File: src/rtl/fifo_pkg.sv
// Shared defaults and helpers for the read-side FIFO packer.
package fifo_pkg;

    localparam int unsigned DATASIZEL_DEFAULT = 8;
    localparam int unsigned PACK_DEFAULT      = 4;

    // Returns a mask with the low cnt bits set; callers cast it to their lane count.
    function automatic logic [31:0] keep_mask(input int unsigned cnt);
        logic [31:0] m;
        m = '0;
        for (int unsigned i = 0; i < 32; i++) begin
            if (i < cnt) m[i] = 1'b1;
        end
        return m;
    endfunction

endpackage

File: src/rtl/fifo_rd_packer.sv
// Pops bytes from a show-ahead FIFO read port and packs PACK of them into
// one little-endian word on a valid/ready stream; flush emits a partial word.
module fifo_rd_packer
    import fifo_pkg::*;
#(
    parameter int unsigned DATASIZEL = DATASIZEL_DEFAULT,
    parameter int unsigned PACK      = PACK_DEFAULT
) (
    input  logic                      rclk,
    input  logic                      rrst,
    input  logic                      rempty,
    input  logic [DATASIZEL-1:0]      rdata,
    output logic                      rinc,
    input  logic                      flush,
    output logic                      m_valid,
    input  logic                      m_ready,
    output logic [DATASIZEL*PACK-1:0] m_data,
    output logic [PACK-1:0]           m_keep,
    output logic                      m_last
);

    localparam int unsigned OUTW = DATASIZEL * PACK;
    localparam int unsigned NW   = $clog2(PACK + 1);
    localparam logic [NW-1:0] N_FULL = NW'(PACK);
    localparam logic [NW-1:0] N_LAST = NW'(PACK - 1);

    logic [NW-1:0]   n, n_nx;
    logic [OUTW-1:0] acc, acc_nx;
    logic            flush_pend, fp_nx;
    logic            pop, ofree;
    logic            load, ld_last;
    logic [PACK-1:0] ld_keep;
    logic [OUTW-1:0] ld_data;

    assign rinc  = !rrst && !flush_pend && (n < N_FULL);
    assign pop   = rinc && !rempty;
    assign ofree = !m_valid || m_ready;

    // Accumulator update, mode decisions (FILL/HOLD/FLUSH) and output-load selection.
    always_comb begin
        acc_nx  = acc;
        n_nx    = n;
        fp_nx   = flush_pend;
        load    = 1'b0;
        ld_last = 1'b0;
        ld_keep = '1;
        ld_data = '0;

        for (int unsigned i = 0; i < PACK; i++) begin
            if (pop && n == NW'(i)) acc_nx[i*DATASIZEL +: DATASIZEL] = rdata;
        end

        if (flush_pend) begin
            if (n == '0) begin
                fp_nx = 1'b0;
            end else if (ofree) begin
                load    = 1'b1;
                ld_last = 1'b1;
                ld_keep = PACK'(keep_mask(32'(n)));
                n_nx    = '0;
                fp_nx   = 1'b0;
            end
        end else if (n == N_FULL) begin
            if (ofree) begin
                load    = 1'b1;
                ld_last = flush;
                n_nx    = '0;
            end else begin
                fp_nx = flush;
            end
        end else if (pop && n == N_LAST) begin
            // A flush arriving with the completing byte marks this word last
            // directly instead of leaving a pending flush on an empty accumulator.
            if (ofree) begin
                load    = 1'b1;
                ld_last = flush;
                n_nx    = '0;
            end else begin
                n_nx  = N_FULL;
                fp_nx = flush;
            end
        end else begin
            n_nx  = n + NW'(pop);
            fp_nx = flush;
        end

        for (int unsigned i = 0; i < PACK; i++) begin
            if (ld_keep[i]) ld_data[i*DATASIZEL +: DATASIZEL] = acc_nx[i*DATASIZEL +: DATASIZEL];
        end
    end

    // Accumulator, flush-pending flag and output register.
    always_ff @(posedge rclk) begin
        if (rrst) begin
            n          <= '0;
            acc        <= '0;
            flush_pend <= 1'b0;
            m_valid    <= 1'b0;
            m_data     <= '0;
            m_keep     <= '0;
            m_last     <= 1'b0;
        end else begin
            n          <= n_nx;
            acc        <= acc_nx;
            flush_pend <= fp_nx;
            if (load) begin
                m_valid <= 1'b1;
                m_data  <= ld_data;
                m_keep  <= ld_keep;
                m_last  <= ld_last;
            end else if (m_ready) begin
                m_valid <= 1'b0;
            end
        end
    end

endmodule

File: config.mk
export PLATFORM = asap7
export DESIGN_NAME = fifo_rd_packer
export DESIGN_NICKNAME = d
export VERILOG_FILES = /design/src/rtl/fifo_pkg.sv /design/src/rtl/fifo_rd_packer.sv
export SDC_FILE = /design/constraint.sdc
export NUM_CORES = 1
export LEC_CHECK = 0
export ABC_AREA = 0
export BUFFER_PORTS_ARGS = -buffer_cell BUFx2_ASAP7_75t_R
export CORE_MARGIN = 0.5
export CORE_UTILIZATION = 50
export CORNER = BC
export CTS_BUF_LIST = BUFx8_ASAP7_75t_R BUFx16f_ASAP7_75t_R
export CTS_CLUSTER_SIZE = 16
export DETAILED_ROUTE_END_ITERATION = 10
export PLACE_DENSITY = 0.69
export SYNTH_ARGS = -nofsm -noshare
export SYNTH_HDL_FRONTEND = slang
export SYNTH_SLANG_ARGS = --single-unit
File: constraint.sdc
# times in ps, capacitances in fF
create_clock -name rclk -period 520 [get_ports rclk]
set_clock_uncertainty 5 [all_clocks]
set_input_delay 52 -clock rclk [delete_from_list [all_inputs] [get_ports rclk]]
set_output_delay 52 -clock rclk [all_outputs]
set_load 2 [all_outputs]
==> results of run 1 <==
[per-stage QoR]
stage | utilization | instances
global route | 0.5786 | 459
detailed placement | 0.5529 | 443
global placement | 0.5529 | 443
floorplan | - | 354
CTS | 0.5786 | 459
finish | 0.5786 | 459
[per-layer routing]
metal / share of wire / routed length, um / vias to the layer above
M7: 0 / 0 / -
M6: 0 / 0 / 0
M5: 0.036 / 30 / 0
M4: 0.086 / 72 / 47
M3: 0.46 / 383 / 196
M2: 0.42 / 348 / 1748
M1: - / - / 1318
[worst paths after layout]
path	startpoint	to
setup / recovery	rrst	rinc
hold / removal	m_ready	n[2]
setup reg to reg	n[0]	m_data[22]
hold reg to reg	m_data[24]	m_data[24]
[flip-flops by register name, summed over array words and instances, names as in the netlist]
signal and flops:
m_last 1, m_valid 1, n 3, acc 32, m_data 32, flush_pend 1, m_keep 4
[cell type report]
type,count,share of cell area
multi-input combinational,173,0.3760
clock buffer,10,0.03586
tap,70,0.03862
sequential,74,0.4083
inverter,75,0.06234
timing repair buffer,51,0.07034
clock inverter,6,0.008552
[cells by family after synthesis]
group                  synth area share
buffers and inverters            0.1250
flip-flops                       0.4555
AND/OR/NAND/NOR                  0.1745
AO/OA/AOI/OAI                    0.2450
[power groups by stage]
stage,logic (mW),registers [mW],clock network [mW]
after CTS,0.0412,0.227,0.187
after global routing,0.0433,0.227,0.193
after floorplan,0.0392,0.232,0
after detailed placement,0.0411,0.234,0
final,0.0412,0.227,0.185
after global placement,0.0408,0.234,0
[critical path: stages]
cell and delay, ps:
BUFx2 32, INVx1 90, AND2x2 44, BUFx2 16
[synth_stat cells, drive strengths merged]
library cell | instances | share of area
AOI22 | 1 | 0.0031
OR2 | 4 | 0.0074
INV | 75 | 0.070
OA211 | 26 | 0.064
OA21 | 6 | 0.013
AND3 | 3 | 0.0055
NOR3 | 1 | 0.0034
NAND2 | 2 | 0.0037
AND4 | 20 | 0.043
BUF | 32 | 0.055
OAI21 | 3 | 0.0074
AND2 | 11 | 0.020
AOI221 | 2 | 0.0086
DFFHQN | 74 | 0.46
AOI21 | 14 | 0.034
OR5 | 16 | 0.039
OR3 | 12 | 0.022
AO32 | 17 | 0.042
OAI22 | 8 | 0.025
AO21 | 4 | 0.0074
OA31 | 8 | 0.037
OR4 | 12 | 0.026
AOI211 | 1 | 0.0037
NOR2 | 2 | 0.0037
==> reports/metrics.csv, run 1 <==
stage,metric,value,unit
sta,setup violators final,0,
place,Placement Setup Slack,184.1,ps
sta,Setup TNS,0,ps
clock_network,CTS root buf,BUFx8,
pwr,switching part of the total,0.2515,
global_route,first-pass GRT wire length,1337,um
logic_synthesis,sequential share of the synthesized area,0.4555,
cells_and_area,post-route cell area,52.85,um2
worst_setup_path,required time of the critical path,463,ps
sta,post-route minimum period,303.5,ps
sta,pins over their slew limit,0,
clock_network,H-tree Lvls,3,
outcome,outcome,"finished, final reports clean",
global_route,M2 usage,0.2362,
detailed_routing,Routed WL per cell,1.817,um
global_route,M3 global-route usage,0.1625,
pwr,Clock power frac,0.408,
clock_network,clk slew on worst S/H paths,12,ps
clock_network,setup bufs post-CTS,0,
place,Routability Congestion,0.5239,
detailed_routing,Pre-Repair DR Iteration Count,4,
pwr,combinational group share of total power,0.091,
worst_setup_path,FF-to-FF path depth,4,
detailed_routing,Final ANT Viol Nets,0,
pwr,register share of total power,0.501,
pwr,Cell Int Power,0.3391,mW
cells_and_area,"commonest non-fill, non-tap cells in the layout","INVx1, DFFHQNx1, BUFx2, OA211x2, AND4x1",
pwr,maximum vdd drop,2.353,mV
global_route,GRT Total Usage,0.09237,
sta,minimum hold slack,26.48,ps
cells_and_area,area delta synth->final,11.57,%
clock_network,CTS Buffer Depth,2,
flow_run,maxcap violations,0,
logic_synthesis,synth warn,1,
sta,Final period util,0.5837,
floorplanning,Die ar.,115.2,um2
worst_hold_path,Hold Path Class,in -> reg,
floorplanning,Rows,35,
logic_synthesis,post-synth cell types,28,
floorplanning,area of the core,91.34,um2
pwr,P_sw,0.1139,mW
logic_synthesis,mapped cell area,47.37,um2
place,PortBufs,51,
cells_and_area,register area,21.58,um2
worst_setup_path,nature of the critical path endpoint,primary output,
pwr,leakage power figure,33.41,nW
detailed_routing,DRC Markers,0,
global_route,GR peak layer,M2,
cells_and_area,fill cell count,479,
pwr,Pwr per Cell Area,8572,nW/um2
logic_synthesis,Mean Syn Cell Area,0.1338,um2
global_route,largest net degree at the start of global routing,53,
worst_setup_path,kind of critical path,in -> out,
floorplanning,IO Pins,52,
sta,final worst slack,216.5,ps
clock_network,CTS Buf Count,9,
sta,Max Freq,3294,MHz
sta,Hold Fails Final Rpt,0,
cells_and_area,Layout Nets,397,
global_route,grt M4 use,0.02227,
pwr,Final Power,0.4530,mW
clock_network,cts repair resizes,0,
global_route,grt total ovfl,0,
worst_setup_path,critical-path maximum fanout,52,
detailed_routing,initial DRC count,79,
place,Placement Cell Area,50.51,um2
cells_and_area,antenna cells,0,
floorplanning,die height,10.73,um
floorplanning,Die X,10.73,um
sta,RSZ-0062 raised after global routing,no,
global_route,vias in the first global route,2887,
detailed_routing,Via Count,3309,
clock_network,clock sinks,74,
logic_synthesis,Mapped Cells,354,
sta,Max-slew headroom,0.3122,
clock_network,hold_buf cts,0,
logic_synthesis,#FFs+latches synth,74,
worst_setup_path,reg2reg setup slack,218,ps
place,DP Wirelength,570.8,um
floorplanning,Initial Utilization,0.5186,
cells_and_area,Multi-input gate area,19.87,um2
worst_hold_path,WHS Path Cells,3,
clock_network,worst-skew pair later-pin latency,41,ps
detailed_routing,Vias/cell,7.209,
detailed_routing,WL final,834,um
cells_and_area,share of cells above drive strength 1,0.3162,
worst_setup_path,crit start category,input pin,
logic_synthesis,Mapped Nets,367,
clock_network,CTS tree,done,
sta,Slew @ Worst Pin,220.1,ps
worst_setup_path,"Arr. time, crit path",247,ps
No activity file was read; power rests on OpenSTA's default activity.
==> inputs of run 2 (changes only) <==
ABC_AREA = 1   (was 0)
PLACE_DENSITY = 0.72   (was 0.69)
clock period = 255 ps   (was 520 ps; I/O delays follow)
==> run 2 against run 1 <==
Effect of this change: setup slack lost 170 ps; total power grew 100%; clock power grew 100%; non-clock buffer count grew 10; sequential share of layout area shrank 3.1 points; highest routed layer unchanged; combinational power grew 110%; sequential cell count is the same; global-route usage shrank 0.95 points; final cell count grew 15%; critical path depth grew 4.
==> reports/metrics.csv, run 2 <==
stage,metric,value,unit,change
clock_network,clk slew on worst S/H paths,12,ps,about the same
clock_network,CTS Buf Count,9,,unchanged
logic_synthesis,#FFs+latches synth,74,,unchanged
clock_network,H-tree Lvls,3,,unchanged
detailed_routing,Via Count,3085,,-6.8%
global_route,vias in the first global route,2916,,+1.0%
worst_setup_path,reg-to-reg endpoint,m_data[7],,
logic_synthesis,post-synthesis xor/xnor area fraction,0,,unchanged
floorplanning,Die X,10.95,um,+2.0%
logic_synthesis,post-synth cell types,20,,-29%
sta,Final period util,0.8229,,
cells_and_area,share of cells above drive strength 1,0.2181,,-0.09813
clock_network,CTS root buf,BUFx8,,
global_route,largest net degree at the start of global routing,52,,-1.9%
logic_synthesis,top_reg_cell synth,DFFHQNx1,,
detailed_routing,initial DRC count,52,,-34%
detailed_routing,Vias/cell,5.865,,-19%
cells_and_area,"Core Util, Final",0.5962,,+0.01763
sta,final worst slack,45.15,ps,-171.3 ps
logic_synthesis,mapped cell area,49.47,um2,+4.4%
logic_synthesis,sequential share of the synthesized area,0.4362,,-0.01933
floorplanning,die height,10.95,um,+2.0%
worst_hold_path,Worst Hold End,acc[29],,
sta,Hold Fails Final Rpt,0,,unchanged
place,Routability Congestion,0.5152,,-1.7%
clock_network,worst-skew pair later-pin latency,41,ps,about the same
cells_and_area,area delta synth->final,15.77,%,
worst_setup_path,reg2reg setup slack,45,ps,-173 ps
cells_and_area,biggest regs,"acc (32), m_data (32), m_keep (4)",,
sta,pins over their slew limit,0,,unchanged
logic_synthesis,simple-gate share of the synthesized area,0.1969,,+0.02236
pwr,leakage power figure,34.92,nW,+4.5%
sta,Slew @ Worst Pin,97.11,ps,-123.0 ps
worst_setup_path,crit start category,register,,
flow_run,maxcap violations,0,,unchanged
logic_synthesis,top-count cell post-synth,INVx1,,
floorplanning,IO Pins,52,,unchanged
clock_network,CTS Buffer Depth,2,,unchanged
pwr,Final Power,0.9244,mW,+100%
detailed_routing,DRC Markers,0,,unchanged
logic_synthesis,synth warn,1,,unchanged
global_route,grt total ovfl,0,,unchanged
cells_and_area,antenna cells,0,,unchanged
logic_synthesis,Synth top cells by count,"INVx1, DFFHQNx1, OAI21x1",,
worst_hold_path,Hold Path Class,in -> reg,,
worst_setup_path,critical-path maximum fanout,34,,-35%
detailed_routing,Routed WL per cell,1.449,um,-20%
detailed_routing,Pre-Repair DR Iteration Count,3,,-1
worst_hold_path,WHS Path Cells,3,,unchanged
clock_network,CTS tree,done,,
worst_setup_path,FF-to-FF path depth,8,,+4
place,placed insts,508,,+15%
clock_network,setup bufs post-CTS,0,,unchanged
cells_and_area,"commonest non-fill, non-tap cells in the layout","INVx1, DFFHQNx1, OAI21x1, BUFx2, NOR2x1",,
logic_synthesis,post-synth top area cell,DFFHQNx1,,
logic_synthesis,post-synthesis compound-gate area fraction,0.2644,,+0.01937
detailed_routing,Final ANT Viol Nets,0,,unchanged
logic_synthesis,Mapped Cells,393,,+11%
worst_setup_path,Worst R2R Start,n[0],,
detailed_routing,WL final,762,um,-8.6%
logic_synthesis,Mean Syn Cell Area,0.1259,um2,-5.9%
place,PortBufs,51,,unchanged
floorplanning,Initial Utilization,0.5150,,-0.003561
global_route,first-pass GRT wire length,1279,um,-4.3%
cells_and_area,"commonest non-fill, non-tap cell in the layout",INVx1,,
outcome,outcome,"finished, final reports clean",,
pwr,maximum vdd drop,5.721,mV,+140%
logic_synthesis,Mapped Nets,406,,+11%
floorplanning,Die ar.,119.8,um2,+4.0%
global_route,GRT Total Usage,0.08283,,-0.009540
logic_synthesis,top cell type's share of synthesized area,0.4362,,-0.01933
place,Placement Setup Slack,43.07,ps,-141.0 ps
cells_and_area,Layout Nets,462,,+16%
sta,Max Freq,4765,MHz,
logic_synthesis,Synth area leaders,"DFFHQNx1, OAI21x1, NOR2x1",,
floorplanning,Rows,36,,+2.9%
worst_setup_path,kind of critical path,reg -> reg,,
sta,Max-slew headroom,0.6965,,+0.3844
worst_setup_path,required time of the critical path,282,ps,-181 ps
logic_synthesis,main combinational cell family by area after synthesis,compound AO/OA/AOI/OAI gates,,
floorplanning,area of the core,96.05,um2,+5.2%
logic_synthesis,fraction of registers with async set/reset,0,,unchanged
worst_setup_path,"Arr. time, crit path",236,ps,-10 ps
sta,RSZ-0062 raised after global routing,no,,
sta,post-route minimum period,209.8,ps,
pwr,Pwr per Cell Area,16140,nW/um2,+88%
place,DP Wirelength,555.9,um,-2.6%
worst_hold_path,Hold Crit Start,rdata[5],,
sta,setup violators final,0,,unchanged
worst_setup_path,nature of the critical path endpoint,register,,
clock_network,clock sinks,74,,unchanged
cells_and_area,Non-Filler Instances,526,,+15%
sta,Setup TNS,0,ps,unchanged
logic_synthesis,Adder-Cell Fraction of Synth Area,0,,unchanged
## run 2: cell count changes after synthesis, sizes merged, moves of 12 or more
cell / change
OAI21: +63
NOR2: +50
NAND2: +36
OA211: -26
AO32: -17
AOI21: +16
BUF: -16
OR5: -16
OR4: -12
OR3: -12
AND4: -20
## run 2: power breakdown
part	total, mW	internal (mW)	switching [mW]
sequential	0.458	0.453	0.00510
clock	0.379	0.219	0.160
combinational	0.0879	0.0289	0.0590
total	0.924	0.700	0.224
## run 2: cell type report
class / instances / area, um2
multi-input combinational: 220 / 22.82
tap: 72 / 2.100
clock buffer: 11 / 2.070
clock inverter: 5 / 0.3062
sequential: 74 / 21.58
fill: 560 / 38.78
inverter: 83 / 3.660
timing repair buffer: 61 / 4.739
## run 2: how the worst max path moves through the flow
stage / start / end / slack (ps)
CTS: n[0] / m_data[7] / 47
finish: n[0] / m_data[7] / 45
global route: n[0] / m_data[7] / 35
detailed placement: n[2] / m_data[7] / 43
floorplan: n[2] / m_data[12] / 58
global placement: flush_pend / m_data[7] / 45
## run 2: what timing repair did
item / in CTS / in global routing
hold endpoints to repair: 1 / 0
resized for setup: 0 / 0
hold buffers: 2 / 0
## run 2: per-stage QoR
stage	hold slack, ps	cell area (um2)
after floorplan	24.81	49.47
after global placement	38.75	54.75
after detailed placement	39.09	54.75
after CTS	3.247	57.27
after global routing	1.941	57.27
final	1.656	57.27
## run 2: routing by layer
| layer | vias up | global-route usage | wire (um) |
|---|---|---|---|
| M5 | 0 | 0.02964 | 20 |
| M4 | 34 | 0.02365 | 37 |
| M3 | 115 | 0.1612 | 375 |
| M1 | 1318 | - | - |
| M2 | 1618 | 0.1907 | 328 |
| M7 | - | 0 | 0 |
| M6 | 0 | 0 | 0 |
## run 2: kinds of logic after synthesis
kind of cell,count (synthesis)
AND/OR/NAND/NOR,105
flip-flops,74
buffers and inverters,99
AO/OA/AOI/OAI,115
## run 2: worst max-delay path, cell delays in order, from the launching register on
cell and delay, ps:
DFFHQNx1 53, AND3x1 27, INVx1 8, NAND2x1 17, INVx2 11, AOI21x1 12, BUFx6f 25, NOR2x1 23
NOR2x2 9
==> inputs of run 3 (changes only) <==
PLACE_DENSITY = 0.69   (was 0.72)
clock period = 210 ps   (was 255 ps; I/O delays follow)
==> run 3 against run 2 <==
Effect of this change: fmax is 3.1% higher; first-iteration DRC count is 3.8% higher; critical endpoint is now m_data[21]; largest power group unchanged; sequential power up 21%; core utilization is 1.4 points higher.
==> reports/metrics.csv, run 3 (synthesis results as in run 2) <==
stage,metric,value,unit,change
place,Routability Congestion,0.5129,,-0.45%
cells_and_area,fill cell count,535,,-4.5%
detailed_routing,Pre-Repair DR Iteration Count,2,,-1
floorplanning,Die X,10.95,um,unchanged
sta,Hold Fails Final Rpt,0,,unchanged
detailed_routing,Via Count,3179,,+3.0%
clock_network,CTS root buf,BUFx8,,
flow_run,maxcap violations,0,,unchanged
place,PortBufs,51,,unchanged
clock_network,clock sinks,74,,unchanged
clock_network,setup bufs post-CTS,0,,unchanged
pwr,Cell Int Power,0.8762,mW,+25%
worst_setup_path,nature of the critical path endpoint,register,,
worst_setup_path,required time of the critical path,234,ps,-48 ps
sta,Slew @ Worst Pin,147.2,ps,+50.08 ps
sta,Max-slew headroom,0.5400,,-0.1565
detailed_routing,WL final,799,um,+4.9%
cells_and_area,share of cells above drive strength 1,0.2420,,+0.02391
clock_network,clk slew on worst S/H paths,13,ps,about the same
detailed_routing,initial DRC count,54,,+3.8%
worst_setup_path,FF-to-FF path depth,8,,unchanged
sta,post-route minimum period,203.4,ps,-6.403 ps
clock_network,worst-skew pair later-pin latency,40,ps,about the same
cells_and_area,area delta synth->final,18.54,%,
detailed_routing,DRC Markers,0,,unchanged
pwr,P_sw,0.2774,mW,+24%
clock_network,H-tree Lvls,3,,unchanged
pwr,switching part of the total,0.2405,,-0.001898
pwr,leakage power figure,36.74,nW,+5.2%
worst_hold_path,Hold Crit Start,rdata[1],,
clock_network,CTS Buf Count,9,,unchanged
floorplanning,area of the core,96.05,um2,unchanged
sta,pins over their slew limit,0,,unchanged
sta,Final period util,0.9688,,+0.1459
clock_network,CTS Buffer Depth,2,,unchanged
floorplanning,die height,10.95,um,unchanged
outcome,outcome,"finished, final reports clean",,
global_route,grt total ovfl,0,,unchanged
floorplanning,Die ar.,119.8,um2,unchanged
worst_setup_path,worst path cell trace,AND3x1 > INVx1 > NAND2x1 > INVx2 > AOI21x1 > BUFx3 > NAND2x1 > OAI21x1,,
sta,Max Freq,4915,MHz,+3.1%
cells_and_area,Layout Nets,475,,+2.8%
global_route,GRT Total Usage,0.08813,,+0.005305
worst_setup_path,CP dominant cell by count,NAND2x1,,
worst_setup_path,reg2reg setup slack,7,ps,-39 ps
pwr,register share of total power,0.481,,-0.014
worst_setup_path,"Largest stage delay, worst path",54,ps,+2 ps
worst_hold_path,Worst Hold End,acc[17],,
worst_setup_path,reg-to-reg endpoint,m_data[21],,
sta,RSZ-0062 raised after global routing,no,,
cells_and_area,"commonest non-fill, non-tap cell in the layout",INVx1,,
place,DP Wirelength,587.8,um,+5.7%
floorplanning,Initial Utilization,0.5150,,unchanged
pwr,combinational group share of total power,0.101,,+0.006
cells_and_area,antenna cells,0,,unchanged
global_route,first-pass GRT wire length,1374,um,+7.4%
detailed_routing,Final ANT Viol Nets,0,,unchanged
detailed_routing,Routed WL per cell,1.482,um,+2.3%
pwr,maximum vdd drop,7.106,mV,+24%
cells_and_area,biggest regs,"acc (32), m_data (32), m_keep (4)",,
global_route,largest net degree at the start of global routing,56,,+7.7%
worst_setup_path,Worst R2R Start,n[2],,
worst_hold_path,Hold Path Class,in -> reg,,
worst_setup_path,"slowest stage cell, crit path",DFFHQNx1,,
pwr,Clock power frac,0.418,,+0.008
worst_setup_path,kind of critical path,reg -> reg,,
floorplanning,IO Pins,52,,unchanged
cells_and_area,"commonest non-fill, non-tap cells in the layout","INVx1, DFFHQNx1, OAI21x1, BUFx2, NOR2x1",,
detailed_routing,Vias/cell,5.898,,+0.56%
worst_setup_path,"Arr. time, crit path",227,ps,-9 ps
global_route,vias in the first global route,3104,,+6.4%
worst_setup_path,crit start category,register,,
worst_setup_path,critical-path maximum fanout,12,,-65%
floorplanning,Rows,36,,unchanged
sta,Setup TNS,0,ps,unchanged
pwr,Pwr per Cell Area,19670,nW/um2,+22%
sta,setup violators final,0,,unchanged
clock_network,CTS tree,done,,
worst_hold_path,WHS Path Cells,3,,unchanged
sta,minimum hold slack,1.304,ps,-0.3512 ps
[run 3: layout make-up]
type | instances | area (um2) | share of cell area
multi-input combinational | 220 | 22.82 | 0.3891
sequential | 74 | 21.58 | 0.3680
timing repair buffer | 74 | 5.992 | 0.1022
inverter | 83 | 3.660 | 0.06241
clock buffer | 12 | 2.245 | 0.03829
tap | 72 | 2.100 | 0.03580
clock inverter | 4 | 0.2479 | 0.004227
[run 3: worst max-delay path by stage]
stage / start / end / slack, ps / depth (start not counted)
global route: n[2] / m_data[8] / 0.3 / 8
detailed placement: n[2] / m_data[21] / 9 / 8
CTS: n[2] / m_data[21] / 8 / 8
floorplan: n[2] / m_data[12] / 13 / 8
global placement: flush_pend / m_data[7] / 12 / 7
finish: n[2] / m_data[21] / 7 / 8
[run 3: critical path, delay by kind of cell, from the launching register on]
kind | cells | cell delay [ps]
AND/OR/NAND/NOR | 3 | 53
buffers and inverters | 3 | 48
AO/OA/AOI/OAI | 2 | 26
flip-flops | 1 | 54
[run 3: repair_timing]
action                                  in CTS  in global routing
endpoints found under the hold margin        8                  1
gates resized for setup                      0                  0
endpoints found under the setup margin       0                  0
hold buffers                                 5                  1
[run 3: per-layer routing]
metal,track usage,wire [um],up-vias
M2,0.2053,334,1671
M1,-,-,1344
M4,0.02498,52,42
M3,0.1678,384,122
M5,0.03447,28,0
M7,0,0,-
M6,0,0,0
[run 3: metrics by stage]
step	power, mW	util	area, um2	instances	setup slack, ps
after floorplan	0.6553	-	49.47	393	13.20
after global placement	0.6858	0.5800	55.71	517	11.78
after detailed placement	0.6863	0.5800	55.71	517	8.846
after CTS	1.158	0.6097	58.57	538	7.948
after global routing	1.179	0.6105	58.64	539	0.2787
final	1.154	0.6105	58.64	539	6.553
[run 3: power by group through the flow]
stage | clock network (mW) | registers, mW | logic (mW)
after floorplan | 0 | 0.572 | 0.0834
after global placement | 0 | 0.571 | 0.114
after detailed placement | 0 | 0.572 | 0.115
after CTS | 0.486 | 0.555 | 0.117
after global routing | 0.502 | 0.555 | 0.122
final | 0.483 | 0.555 | 0.116
